[src/rtl/ddr_align_pkg.sv]
// Shared state encoding and constants for the DDR word aligner.
package ddr_align_pkg;

  typedef enum logic [1:0] {
    StHunt   = 2'd0,
    StVerify = 2'd1,
    StLocked = 2'd2
  } align_state_e;

  localparam int unsigned ErrCntWidth = 8;

endpackage

[src/rtl/ddr_window_match.sv]
// Compares both candidate word windows of the DDR shift register against the sync pattern.
module ddr_window_match #(
  parameter int unsigned           WORD_WIDTH   = 16,
  parameter logic [WORD_WIDTH-1:0] SYNC_PATTERN = 16'h9A5C
) (
  input  logic [WORD_WIDTH:0] sreg_i,
  output logic                match_a,
  output logic                match_b
);

  // Window A ends on the latest (Q2) bit, window B ends one bit earlier (Q1).
  assign match_a = (sreg_i[WORD_WIDTH-1:0] == SYNC_PATTERN);
  assign match_b = (sreg_i[WORD_WIDTH:1] == SYNC_PATTERN);

endmodule

[src/rtl/ddr_word_aligner.sv]
// Assembles DDR bit pairs into aligned words: hunt for sync at either phase, verify, then emit.
// Define DDR_ALIGN_ERR_CNT_EN to build the saturating failed-lock counter on ERR_CNT.
module ddr_word_aligner
  import ddr_align_pkg::*;
#(
  parameter int unsigned           WORD_WIDTH   = 16,
  parameter logic [WORD_WIDTH-1:0] SYNC_PATTERN = 16'h9A5C,
  parameter int unsigned           LOCK_COUNT   = 4
) (
  input  logic                   CLK,
  input  logic                   RST,
  input  logic                   DDR_Q1,
  input  logic                   DDR_Q2,
  input  logic                   RESYNC,
  output logic [WORD_WIDTH-1:0]  DATA_OUT,
  output logic                   DATA_VALID,
  output logic                   LOCKED,
  output logic                   BIT_PHASE,
  output logic [ErrCntWidth-1:0] ERR_CNT
);

  localparam int unsigned Half = WORD_WIDTH / 2;
  localparam int unsigned PhW  = (Half > 1) ? $clog2(Half) : 1;
  localparam int unsigned CntW = $clog2(LOCK_COUNT + 1);

  if ((WORD_WIDTH % 2) != 0 || WORD_WIDTH < 4) begin : g_bad_width
    $error("WORD_WIDTH must be even and at least 4");
  end
  if (LOCK_COUNT < 1) begin : g_bad_lock
    $error("LOCK_COUNT must be at least 1");
  end
  if (SYNC_PATTERN == '0 || SYNC_PATTERN == '1) begin : g_bad_sync
    $error("SYNC_PATTERN must be neither all-zeros nor all-ones");
  end

  logic [WORD_WIDTH:0]   sreg_q;
  align_state_e          state_q, state_d;
  logic [PhW-1:0]        ph_q, ph_d;
  logic [CntW-1:0]       cnt_q, cnt_d, cnt_inc;
  logic                  bit_phase_q, bit_phase_d;
  logic [WORD_WIDTH-1:0] data_q, data_d;
  logic                  valid_q, valid_d;
  logic                  match_a, match_b;
  logic [WORD_WIDTH-1:0] win_sel;
  logic                  sel_match;
  logic                  boundary;

  ddr_window_match #(
    .WORD_WIDTH   (WORD_WIDTH),
    .SYNC_PATTERN (SYNC_PATTERN)
  ) u_window_match (
    .sreg_i  (sreg_q),
    .match_a (match_a),
    .match_b (match_b)
  );

  assign win_sel   = bit_phase_q ? sreg_q[WORD_WIDTH:1] : sreg_q[WORD_WIDTH-1:0];
  assign sel_match = bit_phase_q ? match_b : match_a;
  // The match cycle loads the counter with 1, so it returns to 0 exactly Half cycles later.
  assign boundary  = (ph_q == '0);
  assign cnt_inc   = cnt_q + CntW'(1);

  always_comb begin
    state_d     = state_q;
    ph_d        = (ph_q == PhW'(Half - 1)) ? '0 : ph_q + PhW'(1);
    cnt_d       = cnt_q;
    bit_phase_d = bit_phase_q;
    data_d      = data_q;
    valid_d     = 1'b0;
    if (RESYNC) begin
      state_d = StHunt;
      ph_d    = '0;
      cnt_d   = '0;
    end else begin
      unique case (state_q)
        StHunt: begin
          if (match_a || match_b) begin
            bit_phase_d = !match_a;
            cnt_d       = CntW'(1);
            ph_d        = PhW'(1);
            state_d     = (LOCK_COUNT == 1) ? StLocked : StVerify;
          end
        end
        StVerify: begin
          if (boundary) begin
            if (sel_match) begin
              cnt_d = cnt_inc;
              if (cnt_inc == CntW'(LOCK_COUNT)) state_d = StLocked;
            end else begin
              state_d = StHunt;
            end
          end
        end
        StLocked: begin
          if (boundary) begin
            data_d  = win_sel;
            valid_d = 1'b1;
          end
        end
        default: state_d = StHunt;
      endcase
    end
  end

  always_ff @(posedge CLK or posedge RST) begin
    if (RST) begin
      sreg_q      <= '0;
      state_q     <= StHunt;
      ph_q        <= '0;
      cnt_q       <= '0;
      bit_phase_q <= 1'b0;
      data_q      <= '0;
      valid_q     <= 1'b0;
    end else begin
      sreg_q      <= {sreg_q[WORD_WIDTH-2:0], DDR_Q1, DDR_Q2};
      state_q     <= state_d;
      ph_q        <= ph_d;
      cnt_q       <= cnt_d;
      bit_phase_q <= bit_phase_d;
      data_q      <= data_d;
      valid_q     <= valid_d;
    end
  end

`ifdef DDR_ALIGN_ERR_CNT_EN
  logic [ErrCntWidth-1:0] err_q;
  logic                   err_inc;

  assign err_inc = !RESYNC && (state_q == StVerify) && boundary && !sel_match;

  always_ff @(posedge CLK or posedge RST) begin
    if (RST) begin
      err_q <= '0;
    end else if (err_inc && err_q != '1) begin
      err_q <= err_q + ErrCntWidth'(1);
    end
  end

  assign ERR_CNT = err_q;
`else
  assign ERR_CNT = '0;
`endif

  assign DATA_OUT   = data_q;
  assign DATA_VALID = valid_q;
  assign LOCKED     = (state_q == StLocked);
  assign BIT_PHASE  = bit_phase_q;

endmodule
[config.mk]
export PLATFORM = asap7
export DESIGN_NAME = ddr_word_aligner
export DESIGN_NICKNAME = d
export VERILOG_FILES = /design/src/rtl/ddr_align_pkg.sv /design/src/rtl/ddr_window_match.sv /design/src/rtl/ddr_word_aligner.sv
export SDC_FILE = /design/constraint.sdc
export NUM_CORES = 1
export LEC_CHECK = 0
export ABC_AREA = 1
export ABC_CLOCK_PERIOD_IN_PS = 260
export BUFFER_PORTS_ARGS = -buffer_cell BUFx2_ASAP7_75t_R
export CAP_MARGIN = 5
export CORE_ASPECT_RATIO = 0.8
export CORE_MARGIN = 1.5
export CORE_UTILIZATION = 40
export CORNER = BC
export CTS_CLUSTER_SIZE = 40
export DETAILED_ROUTE_END_ITERATION = 8
export PLACE_DENSITY = 0.61
export SLEW_MARGIN = 30
export SYNTH_ARGS = -nofsm -noshare
export SYNTH_HDL_FRONTEND = slang
export SYNTH_SLANG_ARGS = --single-unit
export TNS_END_PERCENT = 50
[constraint.sdc]
# times in ps, capacitances in fF
create_clock -name CLK -period 260 [get_ports CLK]
set_input_delay 65 -clock CLK [delete_from_list [all_inputs] [get_ports CLK]]
set_output_delay 65 -clock CLK [all_outputs]
set_load 0.5 [all_outputs]
# ---- Word level (Yosys, flattened, before mapping)
# Cells that the tools add are included.
dict set report classes {
  addsub 2
  eq_ne 11
  n_mux 20
  n_bitwise 1
  reduce_logical 9
}
# operator n
set ops {}
lappend ops {{== test 16 bit (second input constant)} 2}
lappend ops {{2-to-1 mux 3 bit} 8}
lappend ops {{2-to-1 mux 16 bit} 1}
lappend ops {{2-to-1 mux 2 bit} 5}
lappend ops {{inequality test 3 bit (second input constant)} 3}
lappend ops {{AND reduction 4 bit} 2}
lappend ops {{adder 3 x 1 -> 3 bit (second input constant)} 2}
lappend ops {{== test 3 bit (second input constant)} 2}
lappend ops {{one-hot mux 2 bit (3 select lines)} 1}
lappend ops {{one-hot mux 3 bit (2 select lines)} 1}
lappend ops {{AND reduction 3 bit} 2}
lappend ops {{2-to-1 mux 1 bit} 4}
lappend ops {{inequality test 4 bit (second input constant)} 1}
lappend ops {{zero test 3 bit} 1}
lappend ops {{nonzero test 3 bit} 1}
lappend ops {{== test 2 x 1 -> 1 bit (second input constant)} 1}
lappend ops {{== test 2 bit (second input constant)} 1}
lappend ops {{zero test 2 bit} 1}
lappend ops {{inequality test 2 bit (second input constant)} 1}
lappend ops {{zero test 1 bit} 1}
lappend ops {{logical OR 1 bit} 1}
lappend ops {{inverter 1 bit} 1}
dict set report totals {
  regBits 43
  output_inout_bits 27
}

# ---- Logic depth before layout (Yosys ltp)
# Gate-level depths: netlist of run 1.
dict set report depth {
  depth_word 7
  depth_mapped 10
  ltp_nobuf 10
}

# ---- By module
# From an unflattened synthesis of run 1, not the netlist that was laid out.
dict set report hier_totals {
  hier_cells 262
  area_unflattened_um2 34.802
}
# mod instances cells_each area_per_inst_um2
set modules_own_cells {}
lappend modules_own_cells {ddr_word_aligner 1 222 31.332}
lappend modules_own_cells {ddr_window_match 1 40 3.470}

# ---- Worst setup path after synthesis of run 1
# No wires, ideal clock.
dict set report synth_timing {
  path_type {flip-flop to flip-flop}
  from {reg sreg_q[8]}
  to {reg cnt_q[0]}
  setup_ps 15.0
  arrival_ps 187.0
  slack_ps 58.0
  path_stages_with_launch 9
  path_buffers 0
  synth_period_minus_slack_ps 202.0
  cell_sequence {DFFASRHQNx1 AND2x2 NAND2x1 NOR2x1 AND2x4 NOR2x2 OAI21x1 AO21x2 NAND2x2}
}
dict set report synth_via {
  elab_chain_cells 4
  word_cells_on_any_way 7
}
# item line_no
set synth_rtl {}
lappend synth_rtl {{start: declaration} ddr_word_aligner.sv:36} ;# logic [WORD_WIDTH:0] sreg_q;
lappend synth_rtl {{start signal: assignment} ddr_word_aligner.sv:115} ;# sreg_q <= {sreg_q[WORD_WIDTH-2:0], DDR_Q1, DDR_Q2};
lappend synth_rtl {{== test 16 bit, on equally long branches} {ddr_window_match.sv:12, ddr_window_match.sv:13}}
lappend synth_rtl {{2-to-1 mux 1 bit / logical OR 1 bit (equally long branches)} {ddr_word_aligner.sv:58, ddr_word_aligner.sv:77}}
lappend synth_rtl {{inequality test 3 bit (no line)} -}
lappend synth_rtl {{AND reduction 4 bit (no line) (*)} -}
lappend synth_rtl {{end signal: assignment} ddr_word_aligner.sv:118} ;# cnt_q <= cnt_d;
lappend synth_rtl {{end: declaration} ddr_word_aligner.sv:39} ;# logic [CntW-1:0] cnt_q, cnt_d, cnt_inc;
# Mark *: on every way between the ends. The rest lies on a longest branch, timed or not.
# A chain may end at the register's enable or synchronous reset.

# ---- Worst setup path after layout of run 1
dict set report layout_timing {
  from {reg sreg_q[8]}
  to {reg cnt_q[2]}
}
# The elaborated chain is that of the path after synthesis.

==> summary.md, run 1 <==
| Metric | Value |
|---|---|
| P_sw | 141 uW |
| Wirelength, routed | about 570 um |
| Combined area of the multi-input logic cells | ~18 um^2 |
| Storage element area | 16.3 um^2 |
| Clock Pin Slew Worst Setup and Hold Paths | 18 ps |
| Congestion Overflow GR | 0 |
| Yosys warnings | 1 |
| Synthesized netlist cell count | about 280 |
| Synth Register Bits | 43 |
| Leak Pwr | about 21 nW |
| Boundary pin count | 32 |
| CTS Buf Count | 5 |
| Synthesized area | 38.9 um^2 |
| Total track usage | 0.0451 |
| Final Skew | about 2.4 ps |
| IO buf count | 23 |
| Final Non-Filler Cells | between 400 and 500 |
| Gate power share | 0.185 |
| TritonCTS clock tree | built |
| VDD IR-drop max | between 0.003 and 0.004 V |
| Synthesized-area fraction occupied by ao, oa, aoi and oai cells | 0.114 |
| Clock Path Buffers | 2 |
| Final setup TNS | 0 ps |
| Avg Synthesized Cell Area | 0.138 um^2 |
| Synth area leaders | DFFASRHQNx1 42%, NOR2x1 11%, NAND2x2 7.9% |
| Routed vias/inst | roughly 5.4 |
| Hold WS | around 20 ps |
| RSZ-0062 raised after global routing | no |
| Internal Power | approximately 300 uW |
| ANT cells | 0 |
| Clk root buf | BUFx4 |
| Sequential share of power | 0.522 |
| Final setup viols | 0 |
| Clock power share | 0.293 |
| Routed wire length per instance | 1.40 um |
| Max-slew headroom | 0.686 |
| Final hold vios | 0 |
| Slew Limit Fails | 0 |
| Max Cap Viol | 0 |
| Starting DRT DRC Count | 26 |
| Primary FF master, synth | DFFASRHQNx1 |
| Crit-path max FO | 6 |
| Post-cts sizing count | 0 |
| Total power divided by cell area | between 10000 and 15000 nW/um^2 |
| Critical path class | flip-flop to flip-flop |
| Die height | approximately 12 um |
| Chip width | between 10 and 15 um |
| Post-route ant nets | 0 |
| Critical Path AT | between 200 and 250 ps |
| Residual DRC | 0 |
| Final Cycle Share | 0.827 |
| Ratio of cells with drive above 1 in the final layout | 0.281 |
| Outcome | complete, no violations |
| Power consumption | 445 uW |
| Post-CTS Setup Repair Bufs | 0 |
| Initial Utilization | 0.411 |
| Largest family of logic cells by synthesized area | simple AND/OR/NAND/NOR gates |
| Die area | about 170 um^2 |
| Area growth syn-to-layout | 12.3% |
| TritonCTS Sinks | 43 |
| CP Launch Type | flip-flop |
| Fillers | 511 |
| Simple-Gate Fraction of Synth Area | 0.348 |
| Vias | around 2200 |
| Adder-cell area share of the yosys netlist | 0 |
| Top cell type's share of synthesized area | 0.419 |
| Share of the yosys chip area belonging to registers | 0.419 |
| Latest clock arrival within the worst-skew pair | approximately 42 ps |
| WP data required | slightly below 300 ps |
| Drt first pass iters | 2 |
| Hpwl dp | 448 um |
| Share of async-settable or async-resettable flops after synthesis | 1.00 |
| Hold Crit Class | input pin to flip-flop |
| Most common library cells after synthesis | 51 x NOR2x1, 43 x DFFASRHQNx1, 38 x INVx1 |
| Tmin final | between 200 and 250 ps |
| Vias in the first global route | 2114 |
| Post-cts hold buffer count | 0 |
| Sw frac | 0.317 |
| Gpl congestion | 0.534 |
| Post-synthesis cell type count | 32 |
| Leading area contributor after synthesis | DFFASRHQNx1 |
| Max Freq | 4650 MHz |
| Least-Margin Pin Slew | ~100 ps |
| First-pass GRT wire length | approximately 1000 um |
| Max H-tree Level | 2 |
| Critical Path End Type | flip-flop |
| Floorplan core area | 94.7 um^2 |
| Num rows | 32 |
| Largest net degree at the start of global routing | 44 |
| Xor/xnor share of the synthesized area | 0.00825 |
| Placed instance count | about 400 |
| # nets final | 350 |
| Most frequent cell after synthesis | NOR2x1 |
[layer usage]
| layer | routed length (um) | global-route usage | vias to the layer above | part of all wire |
|---|---|---|---|---|
| M6 | 0 | 0 | 0 | 0 |
| M2 | 255 | 0.106 | 1228 | 0.44 |
| M3 | 251 | 0.0824 | 71 | 0.44 |
| M7 | 0 | 0 | - | 0 |
| M5 | 19 | 0.0125 | 0 | 0.033 |
| M1 | - | - | 914 | - |
| M4 | 47 | 0.0210 | 15 | 0.082 |
[registers in the layout (all words and copies together), names as in the netlist]
| register | flops |
|---|---|
| BIT_PHASE | 1 |
| sreg_q | 17 |
| cnt_q | 3 |
| DATA_VALID | 1 |
| state_q | 2 |
| DATA_OUT | 16 |
| ph_q | 3 |
[critical path, cell delays in order (launching register included)]
cell and delay, ps:
DFFASRHQNx1 69, AND2x2 28, NAND2x1 9, NOR2x1 11
AND2x4 17, NOR2x2 10, OAI21x1 21, AO21x2 28
NAND2x2 7
[power by group through the flow]
stage	clock network [mW]	registers, mW	logic (mW)
floorplan	0	0.233	0.0758
global placement	0	0.238	0.0828
detailed placement	0	0.238	0.0827
CTS	0.134	0.233	0.0831
global route	0.142	0.234	0.0879
finish	0.130	0.232	0.0824
[layout make-up]
type	instances	share of cell area
Sequential cell	43	0.373
Inverter	47	0.0551
Tie cell	51	0.0511
Clock buffer	6	0.0134
Multi-Input combinational cell	171	0.419
Tap cell	64	0.0427
Clock inverter	1	0.00167
Timing Repair Buffer	26	0.0444
[cell usage in the layout (no fill, tap or decap), drive strengths merged]
cell       netlist  final
TIEHI            1     43
XNOR2            1      1
XOR2             1      1
AND4             1      1
INV             47     48
AO21            37     37
OA21             1      1
NOR3             1      1
BUF             19     32
OA211            2      2
OR3              1      1
AND3             4      4
DFFASRHQN       43     43
NOR2            63     63
AND2            13     13
NAND2           32     32
TIELO            1      8
NAND3            6      6
OAI21            5      5
OR2              1      1
AOI21            2      2
[metrics by stage]
stage | setup WS, ps | utilization | cell area [um^2]
5_1_grt | 35.4 | 0.461 | 43.7
2_1_floorplan | 58.0 | - | 41.0
4_1_cts | 44.2 | 0.461 | 43.7
3_3_place_gp | 42.6 | 0.454 | 43.0
6_report | 44.9 | 0.461 | 43.7
3_5_place_dp | 40.8 | 0.454 | 43.0
[kinds of logic after synthesis]
kind of cell	Yosys count
AO/OA/AOI/OAI	47
flip-flops	43
XOR/XNOR	2
AND/OR/NAND/NOR	122
buffers and inverters	66
other	2
[path summary, 6_finish.rpt]
path	startpoint	endpoint	slack, ps	depth (start not counted)
setup / recovery	sreg_q[8]	cnt_q[2]	45	8
min in group asynchronous	RST	DATA_OUT[15]	52	3
hold reg to reg	sreg_q[3]	sreg_q[5]	44	1
hold / removal	DDR_Q2	sreg_q[0]	20	1
max in group asynchronous	RST	sreg_q[1]	185	3
setup reg to reg	sreg_q[8]	cnt_q[2]	45	8
Power figures use the tool's default switching activity.
==> run 2, diff against run 1 <==
- ABC_CLOCK_PERIOD_IN_PS: 260 -> 190
- PLACE_DENSITY: 0.61 -> 0.63
- clock period: 260 -> 190 ps (I/O delays scaled with it)
==> summary.md, run 2 (same netlist as run 1, synthesis figures left out) <==
| Metric | Value |
|---|---|
| Num rows | 32 (unchanged) |
| Max H-tree Level | 2 (unchanged) |
| Critical Path AT | 223 ps (was 244 ps) |
| Floorplan core area | 94.7 um^2 (unchanged) |
| Drt first pass iters | 2 (unchanged) |
| Hpwl dp | 486 um (was 448 um) |
| IO buf count | 23 (unchanged) |
| Die area | 166 um^2 (unchanged) |
| VDD IR-drop max | 0.00569 V (was 0.00386 V) |
| Total power divided by cell area | 13200 nW/um^2 (was 10200 nW/um^2) |
| Largest net degree at the start of global routing | 44 (unchanged) |
| Post-route ant nets | 0 (unchanged) |
| CP Launch Type | flip-flop (unchanged) |
| Starting DRT DRC Count | 79 (was 26) |
| CTS Buf Count | 5 (unchanged) |
| Slowest CP cell | DFFASRHQNx1 (unchanged) |
| Biggest register | sreg_q (unchanged) |
| Vias | 2402 (was 2228) |
| ANT cells | 0 (unchanged) |
| Final Skew | 3.33 ps (was 2.36 ps) |
| Clk root buf | BUFx4 (unchanged) |
| Initial Utilization | 0.411 (unchanged) |
| RSZ-0062 raised after global routing | yes (was no) |
| Gpl congestion | 0.513 (was 0.534) |
| Wirelength, routed | 646 um (was 574 um) |
| Chip width | 14.0 um (unchanged) |
| Final design utilization | 0.507 (was 0.461) |
| Vias in the first global route | 2246 (was 2114) |
| Power consumption | 636 uW (was 445 uW) |
| Clock Pin Slew Worst Setup and Hold Paths | 20 ps (was 18 ps) |
| Final hold vios | 0 (unchanged) |
| Slew Limit Fails | 0 (unchanged) |
| Crit path top cell by count | NAND2x2 |
| Boundary pin count | 32 (unchanged) |
| Residual DRC | 0 (unchanged) |
| Hold Path Depth | 1 (unchanged) |
| Failing checks | setup timing |
| Area growth syn-to-layout | 23.6% (was 12.3%) |
| Outcome | finished with violations (was complete, no violations) |
| Critical Path End Type | flip-flop (unchanged) |
| Placed instance count | 432 (was 402) |
| Max reg flops | 17 (unchanged) |
| Routed vias/inst | 5.36 (was 5.45) |
| Critical path class | flip-flop to flip-flop (unchanged) |
| Final Non-Filler Cells | 448 (was 409) |
| WL M4 | 42 um (was 47 um) |
| Wire length on M2 | 300 um (was 255 um) |
| Clock Path Buffers | 2 (unchanged) |
| TritonCTS Sinks | 43 (unchanged) |
| Reg2Reg Depth | 9 (was 8) |
| Total track usage | 0.0492 (was 0.0451) |
| Leak Pwr | 25.7 nW (was 21.2 nW) |
| DP Worst Slack | -3.36 ps (was 40.8 ps) |
| Worst-path cell chain | AND2x4 > NAND2x2 > NOR2x2 > NAND2x2 > NAND2x2 > OAI21x1 > INVx4 > AO21x2 > NAND2x2 (was AND2x2 > NAND2x1 > NOR2x1 > AND2x4 > NOR2x2 > OAI21x1 > AO21x2 > NAND2x2) |
| Most frequent cells in the layout | 51 x NOR2x1, 43 x DFFASRHQNx1, 43 x TIEHIx1, 36 x INVx1, 34 x AO21x1 (was 51 x NOR2x1, 43 x DFFASRHQNx1, 43 x TIEHIx1, 38 x INVx1, 34 x AO21x1) |
| Routed wire length per instance | 1.44 um (was 1.40 um) |
| Max-slew headroom | 0.649 (was 0.686) |
| Max incr delay on CP | 61 ps (was 69 ps) |
| Least-Margin Pin Slew | 112 ps (was 100 ps) |
| Worst path bufs/invs | 1 (was 0) |
| Latest clock arrival within the worst-skew pair | 43 ps (was 42 ps) |
| # nets final | 389 (was 350) |
| Max Cap Viol | 0 (unchanged) |
| Die height | 11.8 um (unchanged) |
| Hold Crit Class | input pin to flip-flop (unchanged) |
| WP data required | 219 ps (was 289 ps) |
| Tmin final | 194 ps (was 215 ps) |
| Setup ws final | -4.09 ps (was 44.9 ps) |
| First-pass GRT wire length | 1060 um (was 985 um) |
| Ratio of cells with drive above 1 in the final layout | 0.372 (was 0.281) |
| Crit-path max FO | 5 (was 6) |
| Crit path depth | 9 (was 8) |
| Max Freq | 5150 MHz (was 4650 MHz) |
| Final setup viols | 4 (was 0) |
| Most common cell after layout, fill and taps aside | NOR2x1 (unchanged) |
| Final Cycle Share | 1.02 (was 0.827) |
| Cell family with most CP delay | simple AND/OR/NAND/NOR gates (unchanged) |
| M3 Wirelength | 286 um (was 251 um) |
| TritonCTS clock tree | built (unchanged) |
| Congestion Overflow GR | 0 (unchanged) |
==> run 2: changes by cell type in the layout (fill, tap and decap cells not counted), sizes merged <==
cell  change
BUF      +39
==> run 2: worst paths after layout <==
check / startpoint / to / slack [ps]
worst max register to register: sreg_q[2] / cnt_q[1] / -4
max in group asynchronous: RST / sreg_q[3] / 128
min in group asynchronous: RST / DATA_OUT[15] / 31
worst min register to register: sreg_q[3] / sreg_q[5] / 41
worst max-delay path: sreg_q[2] / cnt_q[1] / -4
worst min-delay path: DDR_Q1 / sreg_q[1] / 3
==> run 2: timing repair <==
item | 4_1_cts | 5_1_grt
pin swaps | 13 | 8
setup endpoints to repair | 5 | 7
cloned | 0 | 0
resized for setup | 6 | 2
endpoints found under the hold margin | 0 | 1
setup buffers | 6 | 2
hold buffers | 0 | 1
==> run 2: layout make-up <==
class,count,area [um^2]
tap,64,1.87
sequential,43,16.3
timing repair buffer,65,5.77
tie,51,2.23
clock inverter,1,0.0729
multi-input combinational,171,18.8
clock buffer,6,0.583
fill,499,46.7
inverter,47,2.43
==> run 2: power by group <==
group	internal, mW	switching (mW)
logic	0.0712	0.0736
registers	0.288	0.0207
clock network	0.0730	0.109
total	0.432	0.204
==> run 2: per-layer routing <==
metal	part of all wire	up-vias	track usage
M3	0.44	79	0.0870
M5	0.026	0	0.0120
M4	0.065	15	0.0174
M6	0	0	0
M2	0.46	1319	0.125
M1	-	989	-
M7	0	-	0
==> run 2: worst reg2reg max path: cells and delay by family, from the launching register on <==
family | cells | stage delay (ps)
and+or+nand+nor | 6 | 73
buffers and inverters | 1 | 9
AOI/OAI and AO/OA | 2 | 37
DFF | 1 | 61
==> run 2: per-stage QoR <==
step	cell area (um^2)	setup TNS, ps	hold slack (ps)
final	48.1	-12.6	2.65
after global routing	48.1	-35.6	1.16
after global placement	46.1	-2.61	45.1
after floorplan	41.0	-30.5	37.5
after detailed placement	46.1	-10.3	44.8
after CTS	47.8	-11.9	1.16
